--- src/rtl/mem_arbiter.sv ---
// mem_arbiter: round-robin sharing of one RAM read port between I- and D-cache
// block refills; each grant becomes an uninterrupted N-word burst.
module mem_arbiter #(
  parameter int DATA_WIDTH         = 32,
  parameter int ADDR_WIDTH         = 20,
  parameter int BLOCK_OFFSET_WIDTH = 9
) (
  input  logic                  clk,
  input  logic                  rst_n,
  input  logic                  i_req,
  input  logic [ADDR_WIDTH-1:0] i_addr,
  output logic                  i_valid,
  output logic                  i_last,
  output logic [DATA_WIDTH-1:0] i_data,
  input  logic                  d_req,
  input  logic [ADDR_WIDTH-1:0] d_addr,
  output logic                  d_valid,
  output logic                  d_last,
  output logic [DATA_WIDTH-1:0] d_data,
  output logic                  ram_en,
  output logic [ADDR_WIDTH-1:0] ram_addr,
  input  logic [DATA_WIDTH-1:0] ram_rdata,
  output logic                  busy,
  output logic                  grant
);
  localparam int BW = BLOCK_OFFSET_WIDTH;
  typedef enum logic [1:0] {IDLE, BURST, DRAIN} state_t;
  state_t                 r_state;
  logic [BW-1:0]          r_cnt, r_ridx;
  logic [ADDR_WIDTH-BW-1:0] r_base;
  logic                   r_rv, r_last_served, r_grant;
  logic                   w_owner, w_last;
  logic                   w_unused;
  // on a tie, favour whoever did not own the previous burst
  assign w_owner  = (i_req && d_req) ? ~r_last_served : d_req;
  assign w_unused = ^{i_addr[BW-1:0], d_addr[BW-1:0]};
  always_ff @(posedge clk or negedge rst_n)
    if (!rst_n) begin
      r_state       <= IDLE;
      r_cnt         <= '0;
      r_ridx        <= '0;
      r_base        <= '0;
      r_rv          <= 1'b0;
      r_last_served <= 1'b1;
      r_grant       <= 1'b0;
    end else begin
      r_rv   <= r_state == BURST;
      r_ridx <= r_cnt;
      case (r_state)
        IDLE: begin
          r_cnt <= '0;
          if (i_req || d_req) begin
            r_state <= BURST;
            r_grant <= w_owner;
            r_base  <= w_owner ? d_addr[ADDR_WIDTH-1:BW] : i_addr[ADDR_WIDTH-1:BW];
          end
        end
        BURST: begin
          r_cnt <= r_cnt + 1'b1;
          if (&r_cnt) r_state <= DRAIN;
        end
        DRAIN: begin
          r_state       <= IDLE;
          r_last_served <= r_grant;
        end
        default: r_state <= IDLE;
      endcase
    end
  assign ram_en   = r_state == BURST;
  assign ram_addr = ram_en ? {r_base, r_cnt} : '0;
  assign busy     = r_state != IDLE;
  assign grant    = r_grant;
  assign w_last   = r_rv && (&r_ridx);
  assign i_valid  = r_rv && !r_grant;
  assign d_valid  = r_rv && r_grant;
  assign i_last   = w_last && !r_grant;
  assign d_last   = w_last && r_grant;
  assign i_data   = i_valid ? ram_rdata : '0;
  assign d_data   = d_valid ? ram_rdata : '0;
endmodule
--- config.mk ---
export PLATFORM = ihp-sg13g2
export DESIGN_NAME = mem_arbiter
export DESIGN_NICKNAME = d
export VERILOG_FILES = /design/src/rtl/mem_arbiter.sv
export SDC_FILE = /design/constraint.sdc
export NUM_CORES = 1
export LEC_CHECK = 0
export BUFFER_PORTS_ARGS = -buffer_cell sg13g2_buf_2
export CORE_ASPECT_RATIO = 1.4
export CORE_MARGIN = 20
export CORE_UTILIZATION = 28
export DETAILED_ROUTE_END_ITERATION = 6
export SETUP_SLACK_MARGIN = 0.1
export SYNTH_ARGS = -nofsm -noshare
export SYNTH_HDL_FRONTEND = slang
export SYNTH_SLANG_ARGS = --single-unit
--- constraint.sdc ---
create_clock -name clk -period 1.4 [get_ports clk]
set_input_delay 0.14 -clock clk [delete_from_list [all_inputs] [get_ports clk]]
set_output_delay 0.14 -clock clk [all_outputs]
set_load 0.01 [all_outputs]
==> results of run 1 <==
-- flip-flops by register name, summed over array words and instances (netlist names) --
| name | cells |
|---|---|
| grant | 1 |
| r_base | 11 |
| r_cnt | 9 |
| r_last_served | 1 |
| r_ridx | 9 |
| r_rv | 1 |
| r_state | 2 |
-- kinds of logic (layout without fill, tap and decap cells) --
family / count (synthesis) / count (layout) / share of synthesized area (%)
AO/OA/AOI/OAI: 12 / 12 / 3.50
flip-flops: 34 / 34 / 45.9
buffers and inverters: 21 / 197 / 5.15
AND/OR/NAND/NOR: 125 / 125 / 31.4
multiplexers: 28 / 28 / 14.1
-- cell type report --
type,count,share of cell area [%]
Clock buffer,9,2.51
Inverter,5,0.524
Timing Repair Buffer,177,30.1
Multi-Input combinational cell,165,34.2
Sequential cell,34,32.0
Clock inverter,6,0.628
-- Yosys cell counts --
library cell  instances  area [sq um]
buf_2                 2          18.1
nand2b_1              3          27.2
buf_8                 2          47.2
a21o_1                3          38.1
nor2b_2               1          12.7
nor3_1                1          9.07
nand3b_1              3          38.1
and2_1               91           826
inv_1                 5          27.2
mux2_1               26           472
o21ai_1               5          45.4
dfrbpq_1             34          1670
and4_1                2          29.0
buf_1                11          79.8
or2_1                 1          9.07
a22oi_1               4          43.4
buf_4                 1          14.5
nor2b_1               1          9.07
nand2_1               7          50.8
nand4_1               2          21.8
mux2_2                2          39.9
nand3_1               6          54.4
nor2_1                7          50.8
-- placed cells by master, fill, tap and decap left out --
master and n:
nor2b_2 2, nand2b_1 3, and4_1 2, mux2_1 26, or2_1 1, a22oi_1 4
nor3_1 1, dfrbpq_1 34, and2_1 91, a21o_1 3, nand3_1 6, o21ai_1 5
buf_1 24, buf_4 9, nand3b_1 3, mux2_2 2, inv_1 11, nand2_1 7
nor2_1 7, buf_2 153, nand4_1 2
-- timing repair --
action                                  in CTS  in global routing
endpoints found under the setup margin       0                 23
hold buffers                                 0                  0
resized for setup                            0                  3
-- per-stage QoR --
| stage | utilization (%) | worst slack (ps) |
|---|---|---|
| finish | 42.1 | 197 |
| global route | 42.1 | 81.9 |
| CTS | 42.1 | 139 |
| detailed placement | 40.8 | 355 |
| global placement | 40.8 | 371 |
| floorplan | - | 427 |
-- power by group through the flow --
stage	Sequential, uW	Clock (uW)	Combinational, uW
2_1_floorplan	1740	0	594
3_3_place_gp	1760	0	1120
3_5_place_dp	1770	0	1130
4_1_cts	1750	484	1130
5_1_grt	1770	525	1220
6_report	1750	469	1130
-- worst max-delay path, stage by stage (launching register included) --
cell	delay (ps)
dfrbpq_1	230
and2_1	140
buf_1	150
buf_1	140
and2_1	110
buf_2	90
-- worst paths after layout --
| path | from | slack, ps | endpoint |
|---|---|---|---|
| max in group asynchronous | rst_n | 930 | r_ridx[4] |
| min reg2reg | r_cnt[8] | 270 | r_ridx[8] |
| min | rst_n | 170 | r_base[4] |
| max reg2reg | r_cnt[1] | 350 | r_cnt[7] |
| max | grant | 200 | d_data[20] |
| min in group clk | d_req | 180 | grant |
-- metal layers --
layer / wire length (um) / vias to the layer above
Metal1: - / 1090
Metal2: 4810 / 859
Metal3: 5270 / 28
Metal4: 196 / 0
Metal5: 0 / -
==> flow_summary.json, run 1 <==
{
  "drc": 0,
  "final_area_sq_mm": 0.00520,
  "hold_viol": 0,
  "placedCellCount": 381,
  "dieArea_sq_mm": 0.0238,
  "clock_latency_ps": 210,
  "first_global_vias": 1972,
  "multiInputGateArea_sq_mm": 0.00178,
  "p_sw_share_pct": 25.2,
  "drt_iter0_drc": 68,
  "finalSetupViolCount": 0,
  "pwr-share-clk_pct": 14.0,
  "hp-class": "in -> async",
  "clockBufferDepth": 2,
  "fin_cells": 396,
  "fin_nets": 468,
  "ioPinCount": 167,
  "slew_headroom_pct": 90.7,
  "grt_start_max_net_pins": 9,
  "ys_warn_count": 1,
  "gp_congestion": 0.514,
  "dp_hpwl_um": 8800,
  "finalPower_uw": 3340,
  "layout_min_cycle_time_ps": 1200,
  "startpoint_type": "flip-flop",
  "syn-cell-area_sq_mm": 0.00363,
  "cp_data_required_time_ps": 1260,
  "yosys_register_bits": 34,
  "crit_fanout": 7,
  "regArea_sq_mm": 0.00167,
  "syn_nets": 296,
  "crit_arrival_ps": 1060,
  "syn2layout_area_growth_pct": 43.3,
  "tightest_slew_ps": 233,
  "drt_wl_total_um": 10300,
  "antenna_found_initial": 0,
  "fin_setup_tns_ps": 0,
  "use_metal4_pct": 0,
  "drv_cap": 0,
  "netlist-cell-type-count": 23,
  "die_w_um": 136,
  "cts_tree": "done",
  "syn_area_per_cell_sq_um": 16.5,
  "grt.metal2_usage_pct": 13.2,
  "leakage_uw": 0.477,
  "clock.fmax_mhz": 831,
  "crit_type": "reg -> out",
  "rsz0062_at_grt": "true",
  "core_sq_mm": 0.0123,
  "grt_usage_pct": 5.56,
  "period_share_pct": 85.9,
  "nFillCells": 784,
  "grt.overflow.total": 0,
  "peakVddDrop_mv": 4.75,
  "cts_sinks": 34,
  "metal3_usage_pct": 9.36,
  "drive_gt1_share_pct": 41.9,
  "drv_slew": 0,
  "via_per_inst": 4.99,
  "cp-end-kind": "output port",
  "drt_pass1_iterations": 4,
  "finalClockSkew_ps": 1.79,
  "clk_pin_slew_worst_paths_ps": 40,
  "reg2regPathDepth": 4,
  "num_antenna_cells": 0,
  "power_switching_uw": 844,
  "comb_power_share_pct": 33.7,
  "taps": 0,
  "status": "complete, no violations",
  "vias": 1977,
  "rows": 34,
  "cellPowerDensity_mw_per_mm2": 643,
  "drv_fanout": 0,
  "ctsHtreeMaxLevel": 3,
  "die_h_um": 175,
  "routedWlPerCell_um": 25.9,
  "synth_cells": 220,
  "root_buffer": "buf_4",
  "p_int_uw": 2500,
  "ant_nets": 0,
  "io_buffers": 148,
  "initial_utilization_pct": 29.4,
  "grt_pass1_wl_um": 14300,
  "post-cts-setup-buffers": 0,
  "seqPwrFrac_pct": 52.3,
  "cts_buffers": 9,
  "synth-seq-area-share_pct": 45.9,
  "whs_ps": 168,
  "place_area_sq_mm": 0.00503,
  "busiest_layer": "Metal2"
}
Note: power is estimated with default switching activity, not from simulation.
==> run 2: changes to the inputs <==
CORE_MARGIN = 24   (was 20)
CORE_UTILIZATION = 37   (was 28)
PLACE_DENSITY = 0.72   (was unset)
==> run 2 against run 1 <==
  * Global-route usage rose by 0.97 points
  * Worst setup slack improved by 13 ps
  * Non-clock buffer count fell by 3
  * Power rose by 0.44%
==> flow_summary.json, run 2 (synthesis gave the netlist of run 1 again) <==
{
  "grt_usage_pct": 6.53,
  "clock_latency_ps": 220,
  "grt.overflow.total": 0,
  "post-cts-setup-buffers": 0,
  "cts_buffers": 9,
  "crit_type": "reg -> out",
  "ctsHoldBuffers": 0,
  "startpoint_type": "flip-flop",
  "reg2regPathDepth": 4,
  "die_w_um": 132,
  "drv_fanout": 0,
  "seqPwrFrac_pct": 52.1,
  "grt_pass1_wl_um": 15000,
  "largest_reg_flops": 11,
  "tightest_slew_ps": 274,
  "cts_sinks": 34,
  "fin_setup_tns_ps": 0,
  "pre_cts_ws_ps": 312,
  "final_util_pct": 54.8,
  "cellPowerDensity_mw_per_mm2": 646,
  "drt_iter0_drc": 96,
  "vias": 1944,
  "core_sq_mm": 0.00947,
  "root_buffer": "buf_4",
  "hp-class": "in -> async",
  "clock.fmax_mhz": 840,
  "crit_fanout": 8,
  "taps": 0,
  "status": "complete, no violations",
  "finalClockSkew_ps": 2.72,
  "leakage_uw": 0.299,
  "whs_ps": 129,
  "p_int_uw": 2500,
  "power_switching_uw": 859,
  "layout_commonest_cell": "buf_2",
  "grt_start_max_net_pins": 9,
  "cp-end-kind": "output port",
  "final_cell_mix": "buf_2 (152), and2_1 (90), dfrbpq_1 (33)",
  "reg2reg_to": "r_base[10]",
  "die_h_um": 165,
  "finalSetupViolCount": 0,
  "first_global_vias": 1993,
  "period_share_pct": 85.0,
  "multiInputGateArea_sq_mm": 0.00178,
  "via_per_inst": 4.95,
  "fin_nets": 465,
  "rows": 30,
  "route.metal4.wl_um": 8,
  "dieArea_sq_mm": 0.0218,
  "drv_cap": 0,
  "crit_arrival_ps": 1050,
  "r2r_slack_ps": 300,
  "peakVddDrop_mv": 3.91,
  "drv_slew": 0,
  "antenna_found_initial": 0,
  "cp_data_required_time_ps": 1260,
  "layout_min_cycle_time_ps": 1190,
  "ant_nets": 0,
  "drt_wl_total_um": 10600,
  "io_buffers": 148,
  "rsz0062_at_grt": "false",
  "wl_metal3_um": 5360,
  "gp_congestion": 0.650,
  "comb_power_share_pct": 33.7,
  "routedWlPerCell_um": 26.9,
  "drive_gt1_share_pct": 42.7,
  "pwr-share-clk_pct": 14.1,
  "drt-metal2-wl_um": 5220,
  "syn2layout_area_growth_pct": 43.2,
  "hold_viol": 0,
  "finalPower_uw": 3360,
  "clk_pin_slew_worst_paths_ps": 40,
  "slew_headroom_pct": 89.1,
  "largest_register": "r_base",
  "dp_hpwl_um": 9190,
  "nFillCells": 565,
  "drc": 0,
  "regArea_sq_mm": 0.00167,
  "num_antenna_cells": 0,
  "initial_utilization_pct": 38.3,
  "drt_pass1_iterations": 3,
  "cts_tree": "done",
  "worst_slack_ps": 209,
  "ioPinCount": 167,
  "p_sw_share_pct": 25.6,
  "ctsHtreeMaxLevel": 3,
  "r2r-start": "r_state[1]",
  "clockBufferDepth": 2,
  "biggestRegsByFlops": "r_base: 11 flops, r_cnt: 9 flops, r_ridx: 9 flops"
}
-- run 2: cell count changes in the layout (fill, tap and decap cells not counted) --
cell / change
and2_1: -1
and2_2: +1
buf_1: -3
buf_2: -1
buf_8: +1
dfrbpq_1: -1
dfrbpq_2: +1
-- run 2: how the worst max path moves through the flow --
stage          slack (ps)         end       start
6_report              210   i_data[4]        r_rv
3_3_place_gp          310   r_base[7]  r_state[1]
3_5_place_dp          310  r_base[10]  r_state[1]
5_1_grt               110   i_data[4]        r_rv
4_1_cts               100   d_data[9]       grant
2_1_floorplan         430    r_cnt[7]    r_cnt[1]
-- run 2: repair_timing --
action                                 CTS  global route
setup endpoints to repair               16            16
pin swaps                                0             0
endpoints found under the hold margin    0             0
resized for setup                        2             2
-- run 2: through the flow --
stage / instance area, sq um / cells
after detailed placement: 5020 / 378
after global placement: 5020 / 378
final: 5190 / 393
after floorplan: 3630 / 220
after CTS: 5190 / 393
after global routing: 5190 / 393
-- run 2: power groups by stage --
stage	combinational [uW]	sequential [uW]	clock, uW
6_report	1130	1750	475
5_1_grt	1240	1770	530
4_1_cts	1150	1750	484
3_5_place_dp	1140	1760	0
3_3_place_gp	1130	1760	0
2_1_floorplan	594	1740	0
-- run 2: layout make-up --
| type | count | area share, % |
|---|---|---|
| Clock buffer | 9 | 2.51 |
| Clock inverter | 6 | 0.629 |
| Inverter | 5 | 0.524 |
| Multi-Input combinational cell | 165 | 34.3 |
| Sequential cell | 34 | 32.1 |
| Timing Repair Buffer | 174 | 29.9 |
-- run 2: worst max-delay path, stage by stage (launching register included) --
cell      delay, ps
dfrbpq_1        180
nor2b_2         140
buf_2           140
buf_1           160
and2_1          120
buf_2            90
-- run 2: routing by layer --
layer | up-vias | track usage, % | part of all wire (%)
Metal5 | - | 0 | 0
Metal4 | 0 | 0 | 0.076
Metal3 | 4 | 11.0 | 51
Metal2 | 860 | 15.7 | 49
Metal1 | 1080 | - | -
==> run 3: changes to the inputs <==
--- a/config.mk
+++ b/config.mk
@@ -10,4 +10,5 @@
 export CORE_MARGIN = 24
 export CORE_UTILIZATION = 37
+export CTS_CLUSTER_DIAMETER = 40
 export DETAILED_ROUTE_END_ITERATION = 6
 export PLACE_DENSITY = 0.72
==> constraint.sdc (replaced) <==
create_clock -name clk -period 1.4 [get_ports clk]
set_input_delay 0.28 -clock clk [delete_from_list [all_inputs] [get_ports clk]]
set_output_delay 0.28 -clock clk [all_outputs]
set_load 0.01 [all_outputs]
==> run 3 against run 2 <==
  * Final area up 1.4%
  * Sequential cell count is the same
  * Clock power fell by 3%
  * Die area is the same
  * Power increased by 0.35%
  * Via count is 2.4% higher
  * Largest power group unchanged
  * Count of clock-buffer cells in the layout unchanged
  * Cell count grew 2.0%
  * Hold slack better by 87 ps
  * Global-route usage grew 0.13 points
  * Non-clock buffer count is 8 higher
  * Routed wire length grew 0.91%
  * Highest routed layer unchanged
==> flow_summary.json, run 3 (synthesis gave the netlist of run 1 again) <==
{
  "tightest_slew_ps": 239,
  "startpoint_type": "flip-flop",
  "drv_cap": 0,
  "whs_ps": 217,
  "dieArea_sq_mm": 0.0218,
  "grt_pass1_wl_um": 15400,
  "drive_gt1_share_pct": 44.1,
  "hp-class": "reg -> reg",
  "vias": 1990,
  "multiInputGateArea_sq_mm": 0.00178,
  "finalPower_uw": 3370,
  "layout_min_cycle_time_ps": 1240,
  "pwr-share-clk_pct": 13.7,
  "hold_viol": 0,
  "placedCellCount": 378,
  "ctsHtreeMaxLevel": 3,
  "grt_usage_pct": 6.66,
  "fin_cells": 401,
  "period_share_pct": 88.6,
  "antenna_found_initial": 0,
  "leakage_uw": 0.296,
  "num_antenna_cells": 0,
  "die_w_um": 132,
  "fin_nets": 473,
  "final_cell_mix": "buf_2 (159), and2_1 (90), dfrbpq_1 (32)",
  "via_per_inst": 4.96,
  "seqPwrFrac_pct": 52.2,
  "rows": 30,
  "p_int_uw": 2520,
  "drv_fanout": 0,
  "drt_iter0_drc": 106,
  "cellPowerDensity_mw_per_mm2": 640,
  "ioPinCount": 167,
  "drt_wl_total_um": 10700,
  "nFillCells": 551,
  "dp_hpwl_um": 9090,
  "grt.overflow.total": 0,
  "regArea_sq_mm": 0.00167,
  "io_buffers": 148,
  "power_switching_uw": 853,
  "drt-metal2-wl_um": 5260,
  "clk_pin_slew_worst_paths_ps": 40,
  "clock.fmax_mhz": 806,
  "crit_arrival_ps": 960,
  "die_h_um": 165,
  "clock_latency_ps": 220,
  "cp-end-kind": "output port",
  "comb_power_share_pct": 34.1,
  "fin_setup_tns_ps": 0,
  "clockBufferDepth": 2,
  "layout_commonest_cell": "buf_2",
  "largest_reg_flops": 11,
  "slew_headroom_pct": 90.5,
  "root_buffer": "buf_4",
  "ant_nets": 0,
  "cts_sinks": 34,
  "drt_pass1_iterations": 4,
  "drv_slew": 0,
  "initial_utilization_pct": 38.3,
  "cts_buffers": 9,
  "drc": 0,
  "route.metal4.wl_um": 47,
  "biggestRegsByFlops": "r_base: 11 flops, r_cnt: 9 flops, r_ridx: 9 flops",
  "r2r_slack_ps": 240,
  "cts_tree": "done",
  "finalSetupViolCount": 0,
  "status": "complete, no violations",
  "finalClockSkew_ps": 3.63,
  "grt_start_max_net_pins": 9,
  "core_sq_mm": 0.00947,
  "p_sw_share_pct": 25.3,
  "crit_type": "reg -> out",
  "taps": 0,
  "largest_register": "r_base",
  "crit_fanout": 5,
  "routedWlPerCell_um": 26.6,
  "first_global_vias": 2061,
  "peakVddDrop_mv": 5.93,
  "cp_data_required_time_ps": 1120,
  "syn2layout_area_growth_pct": 45.1,
  "gp_congestion": 0.649,
  "rsz0062_at_grt": "true",
  "wl_metal3_um": 5380
}
[run 3: power by group through the flow]
stage	registers (uW)	clock network, uW	logic, uW
4_1_cts	1760	475	1150
5_1_grt	1790	517	1250
3_5_place_dp	1770	0	1130
6_report	1760	463	1150
3_3_place_gp	1770	0	1120
2_1_floorplan	1740	0	594
[run 3: per-stage QoR]
| step | utilization (%) | area (sq um) | setup slack (ps) |
|---|---|---|---|
| after floorplan | - | 3630 | 363 |
| after global placement | 53.0 | 5020 | 243 |
| after detailed placement | 53.0 | 5020 | 223 |
| after CTS | 55.2 | 5230 | 106 |
| after global routing | 55.6 | 5270 | 75.5 |
| final | 55.6 | 5270 | 159 |
[run 3: layout make-up]
cell class                      instances  share of cell area (%)
Clock buffer                            9                    2.48
Clock inverter                          6                   0.620
Inverter                                5                   0.517
Multi-Input combinational cell        165                    33.8
Sequential cell                        34                    31.7
Timing Repair Buffer                  182                    30.8
[run 3: final timing paths]
| path | from | cells after the start | end |
|---|---|---|---|
| worst min register to register | r_cnt[4] | 0 | r_ridx[4] |
| worst max-delay path | r_rv | 5 | i_data[17] |
| max in group asynchronous | rst_n | 2 | r_base[1] |
| worst min-delay path | r_cnt[4] | 0 | r_ridx[4] |
| worst max register to register | r_state[0] | 5 | r_base[3] |
| min in group asynchronous | rst_n | 1 | r_base[6] |
[run 3: metal layers]
| metal | global-route usage (%) | part of all wire, % |
|---|---|---|
| Metal2 | 15.8 | 49 |
| Metal3 | 11.4 | 50 |
| Metal4 | 0 | 0.44 |
| Metal5 | 0 | 0 |
[run 3: critical path, stage by stage (launching register included)]
cell and delay (ps):
dfrbpq_1 180, nor2b_2 130, buf_1 110, buf_1 120
and2_1 110, buf_2 90
[run 3: timing repair]
item | in CTS | in global routing
hold buffers | 0 | 0
pin swaps | 0 | 1
gates resized for setup | 8 | 4
setup buffers | 4 | 4
endpoints found under the setup margin | 60 | 56
